### config.mk
export PLATFORM = asap7
export DESIGN_NAME = mem_arbiter
export DESIGN_NICKNAME = d
export VERILOG_FILES = /design/src/rtl/mem_arbiter.sv
export SDC_FILE = /design/constraint.sdc
export NUM_CORES = 1
export LEC_CHECK = 0
export ABC_AREA = 1
export BUFFER_PORTS_ARGS = -buffer_cell BUFx4_ASAP7_75t_R
export CORE_AREA = 1 1 10.1 10.3
export CORNER = BC
export DETAILED_ROUTE_END_ITERATION = 10
export DIE_AREA = 0 0 11.1 11.3
export GPL_ROUTABILITY_DRIVEN = 0
export PLACE_DENSITY_LB_ADDON = 0.2
export SYNTH_ARGS = -nofsm -noshare
export SYNTH_HDL_FRONTEND = slang
export SYNTH_SLANG_ARGS = --single-unit
### constraint.sdc
# times in ps, capacitances in fF
create_clock -name clk -period 180 [get_ports clk]
set_input_delay 36 -clock clk [delete_from_list [all_inputs] [get_ports clk]]
set_output_delay 36 -clock clk [all_outputs]
set_load 5 [all_outputs]
### src/rtl/mem_arbiter.sv
// Two-port data-memory arbiter (CPU MEM stage = port 0, loader/debug = port 1) with lock/burst limit.
// Define MEM_ARBITER_ROUND_ROBIN_EN for round-robin contention; default build is fixed priority to port 0.
module mem_arbiter #(
  parameter int DATA_WIDTH = 32,
  parameter int ADDR_WIDTH = 32,
  parameter int MAX_BURST  = 8
) (
  input  logic                  clk,
  input  logic                  reset,
  input  logic                  req0,
  input  logic                  req1,
  input  logic                  we0,
  input  logic                  we1,
  input  logic                  lock0,
  input  logic                  lock1,
  input  logic [ADDR_WIDTH-1:0] addr0,
  input  logic [ADDR_WIDTH-1:0] addr1,
  input  logic [DATA_WIDTH-1:0] wdata0,
  input  logic [DATA_WIDTH-1:0] wdata1,
  output logic                  gnt0,
  output logic                  gnt1,
  output logic [DATA_WIDTH-1:0] rdata,
  output logic                  cpu_stall,
  output logic [ADDR_WIDTH-1:0] mem_addr,
  output logic [DATA_WIDTH-1:0] mem_wdata,
  output logic                  mem_we,
  output logic                  mem_re,
  input  logic [DATA_WIDTH-1:0] mem_rdata
);

`ifdef MEM_ARBITER_ROUND_ROBIN_EN
  localparam bit RR_EN = 1'b1;
`else
  localparam bit RR_EN = 1'b0;
`endif

  localparam logic [7:0] BURST_LIM = 8'(MAX_BURST - 1);

  typedef enum logic [1:0] {
    IDLE = 2'd0,
    OWN0 = 2'd1,
    OWN1 = 2'd2
  } state_t;

  state_t     state_q;
  logic [7:0] burst_q;
  logic       last_q;

  logic own0, own1, granted, we_sel;
  logic under_lim, keep0, keep1;
  logic [7:0] burst_inc;

  assign own0    = (state_q == OWN0);
  assign own1    = (state_q == OWN1);
  assign gnt0    = own0 & req0;
  assign gnt1    = own1 & req1;
  assign granted = gnt0 | gnt1;
  assign we_sel  = own1 ? we1 : we0;

  assign mem_addr  = own0 ? addr0  : (own1 ? addr1  : '0);
  assign mem_wdata = own0 ? wdata0 : (own1 ? wdata1 : '0);
  assign mem_we    = granted & we_sel;
  assign mem_re    = granted & ~we_sel;
  assign rdata     = mem_re ? mem_rdata : '0;
  assign cpu_stall = req0 & ~gnt0;

  // Without round-robin, port 0 ignores the burst limit and may hold under lock forever.
  assign under_lim = (burst_q < BURST_LIM);
  assign keep0     = req0 & lock0 & (under_lim | ~req1 | ~RR_EN);
  assign keep1     = req1 & lock1 & (under_lim | ~req0);
  assign burst_inc = (burst_q == 8'hFF) ? burst_q : burst_q + 8'd1;

  always_ff @(posedge clk or posedge reset) begin
    if (reset) begin
      state_q <= IDLE;
      burst_q <= '0;
      last_q  <= 1'b1;
    end else begin
      if (gnt0)      last_q <= 1'b0;
      else if (gnt1) last_q <= 1'b1;

      case (state_q)
        IDLE: begin
          burst_q <= '0;
          if (req0 & req1) state_q <= (RR_EN & ~last_q) ? OWN1 : OWN0;
          else if (req0)   state_q <= OWN0;
          else if (req1)   state_q <= OWN1;
          else             state_q <= IDLE;
        end
        OWN0: begin
          if (keep0 | (req0 & (~req1 | ~RR_EN))) begin
            burst_q <= burst_inc;
          end else if (req1) begin
            state_q <= OWN1;
            burst_q <= '0;
          end else begin
            state_q <= IDLE;
            burst_q <= '0;
          end
        end
        OWN1: begin
          // At a switch point port 0 wins in both modes: round-robin favours the non-last owner.
          if (keep1 | (req1 & ~req0)) begin
            burst_q <= burst_inc;
          end else if (req0) begin
            state_q <= OWN0;
            burst_q <= '0;
          end else begin
            state_q <= IDLE;
            burst_q <= '0;
          end
        end
        default: begin
          state_q <= IDLE;
          burst_q <= '0;
        end
      endcase
    end
  end

endmodule

==> impl_metrics.yaml, run 1 <==
run_status:
  status: "finished, violations left"
  violations: "setup timing"
finish:
  num_antenna_cells: 0
  fin_area_um2: 61.3
  utilization: 0.736
  fillers: 413
  layout_commonest_cell: "BUFx4"
  layout.cells.non_filler: 556
  drive_gt1_frac: 0.838
  syn2layout_area_growth_pct: 155
  final_cell_mix: "BUFx4, AO22x2, BUFx6f"
  fin_nets: 658
worst_setup_path:
  path_delay_family: "buffers and inverters"
  path_class: "reg2out"
  rrSetupSlack_ps: -12
  crit_fanout: 5
  r2r_cells: 10
  critPathLaunch: "state_q[0]$_DFFE_PP0P_"
  cp_slowest_cell: "DFFASRHQNx1"
  r2r-start: "state_q[0]$_DFFE_PP0P_"
  path_cells: "BUFx3 > NOR2x2 > NAND2x2 > INVx4 > NOR2x2 > BUFx6f > INVx8 > AND3x4 > BUFx4"
  crit_top_cell: "NOR2x2"
  critPathRequiredTime_ps: 144
  timing.rr.end: "burst_q[0]$_DFF_PP0_"
  arrival_ps: 202
  worstSetupStartpointType: "register"
  cp_num_buf_inv: 5
  crit_path_end_kind: "primary output"
  cp_slowest_stage_delay_ps: 46
cts:
  clockBufferDepth: 2
  clock_sinks: 10
  postCtsHoldBufs: 0
  clk_pin_slew_ps: 13
  cts_buffers: 3
  htree_levels: 1
  cts_tree: "done"
  clk_latency_ps: 28
  root_buffer: "BUFx2"
timing:
  finalSetupViolCount: 106
  rsz0062_at_grt: "true"
  tns_ps: -4696
  finalMaxSlewViolations: 0
  post-route-period-util: 1.32
  fin_hold_ws_ps: 24.4
  worst_slack_ps: -58.2
  hold_viol: 0
  worst_pin_slew_ps: 60.8
  fmax_mhz: 4200
  relSlewSlack: 0.810
  clock_skew_ps: 1.38
  min_period_ps: 238
synthesis:
  synth_seq_cells: 10
  synth_compound_area_frac: 0.429
  yosysUniqueCellTypes: 22
  synth_fa_ha_area_frac: 0
  synth-seq-area-share: 0.157
  yosysWarnings: 1
  syn_area_per_cell_um2: 0.118
  yosys.area.top_type: "AO22x1"
  synth_top_area_share: 0.349
  syn_area_um2: 24.1
  synthTopCellsByArea: "AO22x1, DFFASRHQNx1, AND3x1, BUFx2, NOR2x2"
  netlist_instances: 204
  synth_comb_area_leader: "compound AO/OA/AOI/OAI gates"
  synthSimpleGateAreaFrac: 0.304
  synth-xor-area-share: 0
placement:
  placed_cell_area_um2: 57.7
  dp.cells: 540
  hpwl_um: 1050
  pre_cts_ws_ps: -33.9
  port_buffers: 267
route:
  drt-initial-drc-count: 64
  routed_via_density: 6.22
  finalWirelength_um: 1290
  final_antenna_net_count: 0
  wl_m3_um: 565
  vias: 3458
  wl_m2_um: 394
  wire_per_inst_um: 2.32
  drt_pass1_iterations: 4
  drc: 0
  m4_length_um: 198
die:
  die_w_um: 11.1
  io-pin-count: 269
  die_h_um: 11.3
  start_util: 0.289
  dieArea_um2: 125
  rows: 34
  core_um2: 83.3
grt:
  grt_max_degree: 32
  grtUsageTotal: 0.117
  grt_pass1_vias: 3429
  grt_pass1_wl_um: 1850
  overflow: 0
pwr:
  p_leak_nw: 42.7
  power_mw: 2.38
  power.density_nw_per_um2: 38800
  irDropWorstVdd_uv: 10500
job:
  drv_cap: 0
worst_hold_path:
  hp-class: "in2async"
==> layout make-up <==
class / instances / area [um^2] / share of cell area
inverters: 16 / 0.904 / 0.0148
well taps: 68 / 1.98 / 0.0324
repair inverters: 5 / 0.496 / 0.00809
repair buffers: 289 / 31.5 / 0.515
tie cells: 10 / 0.437 / 0.00714
clock buffers: 3 / 0.219 / 0.00357
multi-input cells: 155 / 21.9 / 0.357
flip-flops and latches: 10 / 3.79 / 0.0619
==> flip-flops by register name, summed over array words and instances (netlist names) <==
register,count
burst_q,8
state_q,2
==> what timing repair did <==
action | 4_1_cts | 5_1_grt
pin swaps | 17 | 10
cloned | 5 | 3
gates resized for setup | 83 | 11
setup endpoints to repair | 108 | 108
setup buffers | 5 | 3
==> cells in the mapped netlist (all sizes together) <==
master and number:
OA21 2, BUF 22, AND3 32, OAI21 5, NAND2 13, INV 16, AO21 1, NAND3 1
NOR2 21, AND2 5, DFFASRHQN 10, AO22 64, TIEHI 1, OR3 1, AOI21 9, NOR3 1
==> logic make-up after synthesis <==
kind of cell / after synthesis
DFF: 10
other: 1
and+or+nand+nor: 74
buffers and inverters: 38
AOI/OAI and AO/OA: 81
==> power by group <==
group	internal (mW)	switching, mW
sequential	0.0747	0.0171
combinational	1.12	1.11
clock	0.0225	0.0267
total	1.22	1.16
==> worst max-delay path by stage <==
stage | endpoint | slack, ps | cells past startpoint
floorplan | rdata[10] | -18 | 7
detailed placement | rdata[10] | -34 | 7
finish | rdata[27] | -58 | 9
CTS | rdata[27] | -56 | 7
global placement | rdata[7] | -33 | 7
global route | rdata[27] | -63 | 7
==> routing by layer <==
layer | track usage | vias up | part of all wire
M5 | 0.0546 | 0 | 0.10
M4 | 0.0749 | 150 | 0.15
M6 | 0 | 0 | 0
M1 | - | 1311 | -
M2 | 0.216 | 1677 | 0.30
M7 | 0 | - | 0
M3 | 0.229 | 320 | 0.44
==> worst reg2reg max path: stages (launching register included) <==
cell and delay, ps:
DFFASRHQNx1 46, BUFx3 18, NOR2x2 10, NAND2x2 10, INVx4 8, NOR2x2 13, BUFx6f 19, INVx6 9
BUFx6f 13, NAND2x2 19, NOR2x2 14
Power figures use the tool's default switching activity.
==> run 2: changes to the inputs <==
--- a/config.mk
+++ b/config.mk
@@ -6,7 +6,7 @@
 export NUM_CORES = 1
 export LEC_CHECK = 0
 export ABC_AREA = 1
-export BUFFER_PORTS_ARGS = -buffer_cell BUFx4_ASAP7_75t_R
+export BUFFER_PORTS_ARGS = -buffer_cell BUFx2_ASAP7_75t_R
 export CORE_AREA = 1 1 10.1 10.3
 export CORNER = BC
 export DETAILED_ROUTE_END_ITERATION = 10
==> impl_metrics.yaml, run 2 (synthesis results as in run 1) <==
run_status:
  status: "finished, violations left"
  violations: "setup timing"
timing:
  tns_ps: -5581
  finalSetupViolCount: 110
  finalMaxSlewViolations: 0
  min_period_ps: 240
  fmax_mhz: 4170
  hold_viol: 0
  worst_pin_slew_ps: 67.5
  relSlewSlack: 0.789
  rsz0062_at_grt: "true"
  post-route-period-util: 1.33
  clock_skew_ps: 1.32
  worst_slack_ps: -60.0
pwr:
  power_mw: 2.24
  seqPwrFrac: 0.043
  power_frac_comb: 0.935
  p_clk_frac: 0.022
  irDropWorstVdd_uv: 11000
  power.density_nw_per_um2: 40000
  p_leak_nw: 37.1
  internal-power_mw: 1.07
  power.switching_mw: 1.16
  power.share.switching: 0.520
route:
  drt_pass1_iterations: 2
  drc: 0
  wire_per_inst_um: 2.07
  final_antenna_net_count: 0
  m4_length_um: 176
  drt-initial-drc-count: 46
  wl_m2_um: 352
  routed_via_density: 6.18
  wl_m3_um: 507
  finalWirelength_um: 1170
  vias: 3500
finish:
  final_cell_mix: "BUFx2, AO22x2, BUFx6f"
  drive_gt1_frac: 0.851
  num_antenna_cells: 0
  fin_area_um2: 56.0
  reg.largest.list: "burst_q: 8 flops, state_q: 2 flops"
  fin_nets: 668
  syn2layout_area_growth_pct: 133
  largest_register: "burst_q"
  layout_commonest_cell: "BUFx2"
  largest_reg_flops: 8
die:
  die_h_um: 11.3
  die_w_um: 11.1
  io-pin-count: 269
  core_um2: 83.3
  start_util: 0.289
  dieArea_um2: 125
  rows: 34
worst_setup_path:
  path_class: "reg2out"
  cp_slowest_cell: "DFFASRHQNx1"
  cp_slowest_stage_delay_ps: 57
  cp_num_buf_inv: 3
  timing.rr.end: "burst_q[6]$_DFF_PP0_"
  r2r-start: "state_q[0]$_DFFE_PP0P_"
  arrival_ps: 204
  worstSetupStartpointType: "register"
  crit_fanout: 51
  path_delay_family: "flip-flops"
  rrSetupSlack_ps: -39
  crit_path_end_kind: "primary output"
  path_cells: "NAND2x2 > INVx2 > BUFx10 > AO22x2 > BUFx2"
  r2r_cells: 12
  critPathRequiredTime_ps: 144
cts:
  postCtsHoldBufs: 0
  clockBufferDepth: 2
  cts_tree: "done"
  clock_sinks: 10
  root_buffer: "BUFx2"
  clk_pin_slew_ps: 13
  htree_levels: 1
  clk_latency_ps: 28
  cts_buffers: 3
placement:
  port_buffers: 267
  placed_cell_area_um2: 50.0
  hpwl_um: 956
  pre_cts_ws_ps: -31.6
grt:
  grtUsageTotal: 0.104
  grt_pass1_wl_um: 1680
  grt_pass1_vias: 3374
  grt_max_degree: 52
  overflow: 0
job:
  drv_cap: 0
worst_hold_path:
  hp-class: "in2async"
## run 2: worst max path at each step
| stage | cells past startpoint | slack, ps | to | startpoint |
|---|---|---|---|---|
| final | 5 | -60 | mem_addr[27] | state_q[0]$_DFFE_PP0P_ |
| after global routing | 8 | -67 | rdata[7] | state_q[0]$_DFFE_PP0P_ |
| after CTS | 7 | -57 | rdata[0] | state_q[0]$_DFFE_PP0P_ |
| after detailed placement | 7 | -32 | rdata[13] | state_q[0]$_DFFE_PP0P_ |
| after global placement | 7 | -30 | rdata[20] | state_q[0]$_DFFE_PP0P_ |
| after floorplan | 7 | -18 | rdata[10] | state_q[0]$_DFFE_PP0P_ |
## run 2: area by class of cell
class | instances | area [um^2]
clock buffer | 3 | 0.219
tap | 68 | 1.98
inverter | 16 | 0.904
sequential | 10 | 3.79
multi-input combinational | 155 | 22.1
timing repair inverter | 4 | 0.452
tie | 10 | 0.437
fill | 436 | 27.3
timing repair buffer | 300 | 26.1
## run 2: what timing repair did
action                     CTS  global route
resized for setup          105            29
setup endpoints to repair  107           110
gates cloned                 4             2
pin swaps                   10            30
setup buffers                3            15
## run 2: through the flow
step           cells  utilization  hold WS (ps)
5_1_grt          566        0.672          20.3
2_1_floorplan    213            -          34.1
3_5_place_dp     541        0.600          50.1
6_report         566        0.672          19.9
3_3_place_gp     541        0.600          50.0
4_1_cts          551        0.645          19.4
## run 2: routing by layer
layer / global-route usage / share of wire
M7: 0 / 0
M6: 0 / 0
M5: 0.0597 / 0.12
M4: 0.0565 / 0.15
M2: 0.198 / 0.30
M3: 0.199 / 0.43
## run 2: power groups by stage
stage / combinational (mW) / clock, mW / sequential, mW
final: 2.09 / 0.0492 / 0.0967
after detailed placement: 1.78 / 0 / 0.0991
after global placement: 1.77 / 0 / 0.0989
after floorplan: 1.40 / 0 / 0.0921
after CTS: 1.95 / 0.0504 / 0.0961
after global routing: 2.15 / 0.0530 / 0.0977
==> run 3: changes to the inputs <==
--- a/config.mk
+++ b/config.mk
@@ -12,7 +12,8 @@
 export DETAILED_ROUTE_END_ITERATION = 10
 export DIE_AREA = 0 0 11.1 11.3
 export GPL_ROUTABILITY_DRIVEN = 0
-export PLACE_DENSITY_LB_ADDON = 0.2
+export HOLD_SLACK_MARGIN = 5.0
+export PLACE_DENSITY_LB_ADDON = 0.05
 export SYNTH_ARGS = -nofsm -noshare
 export SYNTH_HDL_FRONTEND = slang
 export SYNTH_SLANG_ARGS = --single-unit
==> impl_metrics.yaml, run 3 (synthesis results as in run 1) <==
route:
  final_antenna_net_count: 0
  m4_length_um: 162
  wire_per_inst_um: 2.28
  routed_via_density: 6.20
  drt_pass1_iterations: 3
  drt-initial-drc-count: 103
  wl_m2_um: 411
  finalWirelength_um: 1280
  drc: 0
  vias: 3466
  wl_m3_um: 560
worst_setup_path:
  critPathRequiredTime_ps: 144
  arrival_ps: 198
  worstSetupStartpointType: "register"
  path_class: "reg2out"
  crit_fanout: 64
  crit_path_end_kind: "primary output"
finish:
  layout_commonest_cell: "BUFx2"
  fillers: 416
  fin_area_um2: 58.2
  largest_register: "burst_q"
  utilization: 0.699
  final_cell_mix: "BUFx2, BUFx6f, AO22x2"
  reg.largest.list: "burst_q: 8 flops, state_q: 2 flops"
  layout.cells.non_filler: 559
  num_antenna_cells: 0
  ff_latch_area_um2: 3.79
  fin_nets: 660
  syn2layout_area_growth_pct: 142
  multi_input_area_um2: 22.1
  drive_gt1_frac: 0.849
  largest_reg_flops: 8
placement:
  placed_cell_area_um2: 50.3
  hpwl_um: 1010
  dp.cells: 541
  port_buffers: 267
timing:
  relSlewSlack: 0.803
  fin_hold_ws_ps: 18.0
  rsz0062_at_grt: "true"
  hold_viol: 0
  clock_skew_ps: 1.96
  fmax_mhz: 4280
  worst_slack_ps: -53.8
  post-route-period-util: 1.30
  worst_pin_slew_ps: 63.0
  min_period_ps: 234
  finalMaxSlewViolations: 0
  finalSetupViolCount: 107
cts:
  clockBufferDepth: 2
  clk_pin_slew_ps: 16
  clock_sinks: 10
  htree_levels: 1
  cts_buffers: 3
  cts_tree: "done"
  postCtsHoldBufs: 0
  root_buffer: "BUFx2"
  clk_latency_ps: 30
die:
  rows: 34
  io-pin-count: 269
  dieArea_um2: 125
  core_um2: 83.3
  die_w_um: 11.1
  start_util: 0.289
  die_h_um: 11.3
pwr:
  p_leak_nw: 40.2
  power_mw: 2.49
  power.density_nw_per_um2: 42700
  irDropWorstVdd_uv: 12000
run_status:
  status: "finished, violations left"
  violations: "setup timing"
worst_hold_path:
  hp-class: "in2async"
grt:
  grt_pass1_vias: 3319
  grt_max_degree: 65
  grtUsageTotal: 0.116
  grt_pass1_wl_um: 1820
  overflow: 0
job:
  drv_cap: 0
-- run 3: area by class of cell --
class / count / share of cell area
Tap cell: 68 / 0.0341
Timing Repair Buffer: 292 / 0.485
Multi-Input combinational cell: 155 / 0.379
Tie cell: 10 / 0.00752
Sequential cell: 10 / 0.0651
Timing Repair inverter: 4 / 0.00702
Clock buffer: 4 / 0.00677
Inverter: 16 / 0.0155
-- run 3: final timing paths --
check / start / endpoint / slack (ps) / cells past startpoint
max: state_q[0]$_DFFE_PP0P_ / mem_addr[5] / -54 / 6
min: reset / burst_q[4]$_DFF_PP0_ / 18 / 2
max reg2reg: state_q[0]$_DFFE_PP0P_ / burst_q[5]$_DFF_PP0_ / -10 / 11
min reg2reg: burst_q[4]$_DFF_PP0_ / burst_q[4]$_DFF_PP0_ / 62 / 3
max in group asynchronous: reset / burst_q[2]$_DFF_PP0_ / 150 / 2
min in group clk: req0 / state_q[0]$_DFFE_PP0P_ / 34 / 4
-- run 3: critical path: stages (launching register included) --
cell and delay, ps:
DFFASRHQNx1 46, BUFx6f 17, NAND2x2 11, INVx2 11, BUFx24 24, AO22x2 28, BUFx2 19
-- run 3: routing by layer --
layer | share of wire | track usage
M6 | 0 | 0
M5 | 0.11 | 0.0696
M2 | 0.32 | 0.224
M3 | 0.44 | 0.223
M7 | 0 | 0
M4 | 0.13 | 0.0539
-- run 3: repair_timing --
item	CTS	global route
setup buffers	6	6
pin swaps	1	37
cloned	4	0
resized for setup	179	73
setup endpoints to repair	108	108
-- run 3: through the flow --
stage                     TNS (ps)  setup WS (ps)
after floorplan               -567          -17.8
after global placement       -2351          -31.4
after detailed placement     -2514          -33.8
after CTS                    -4703          -53.1
after global routing         -5643          -60.2
final                        -4815          -53.8
-- run 3: power breakdown --
part / switching [mW] / internal [mW] / total (mW)
Sequential: 0.0170 / 0.0745 / 0.0915
Combinational: 1.16 / 1.15 / 2.32
Clock: 0.0310 / 0.0471 / 0.0782
Total: 1.21 / 1.27 / 2.49
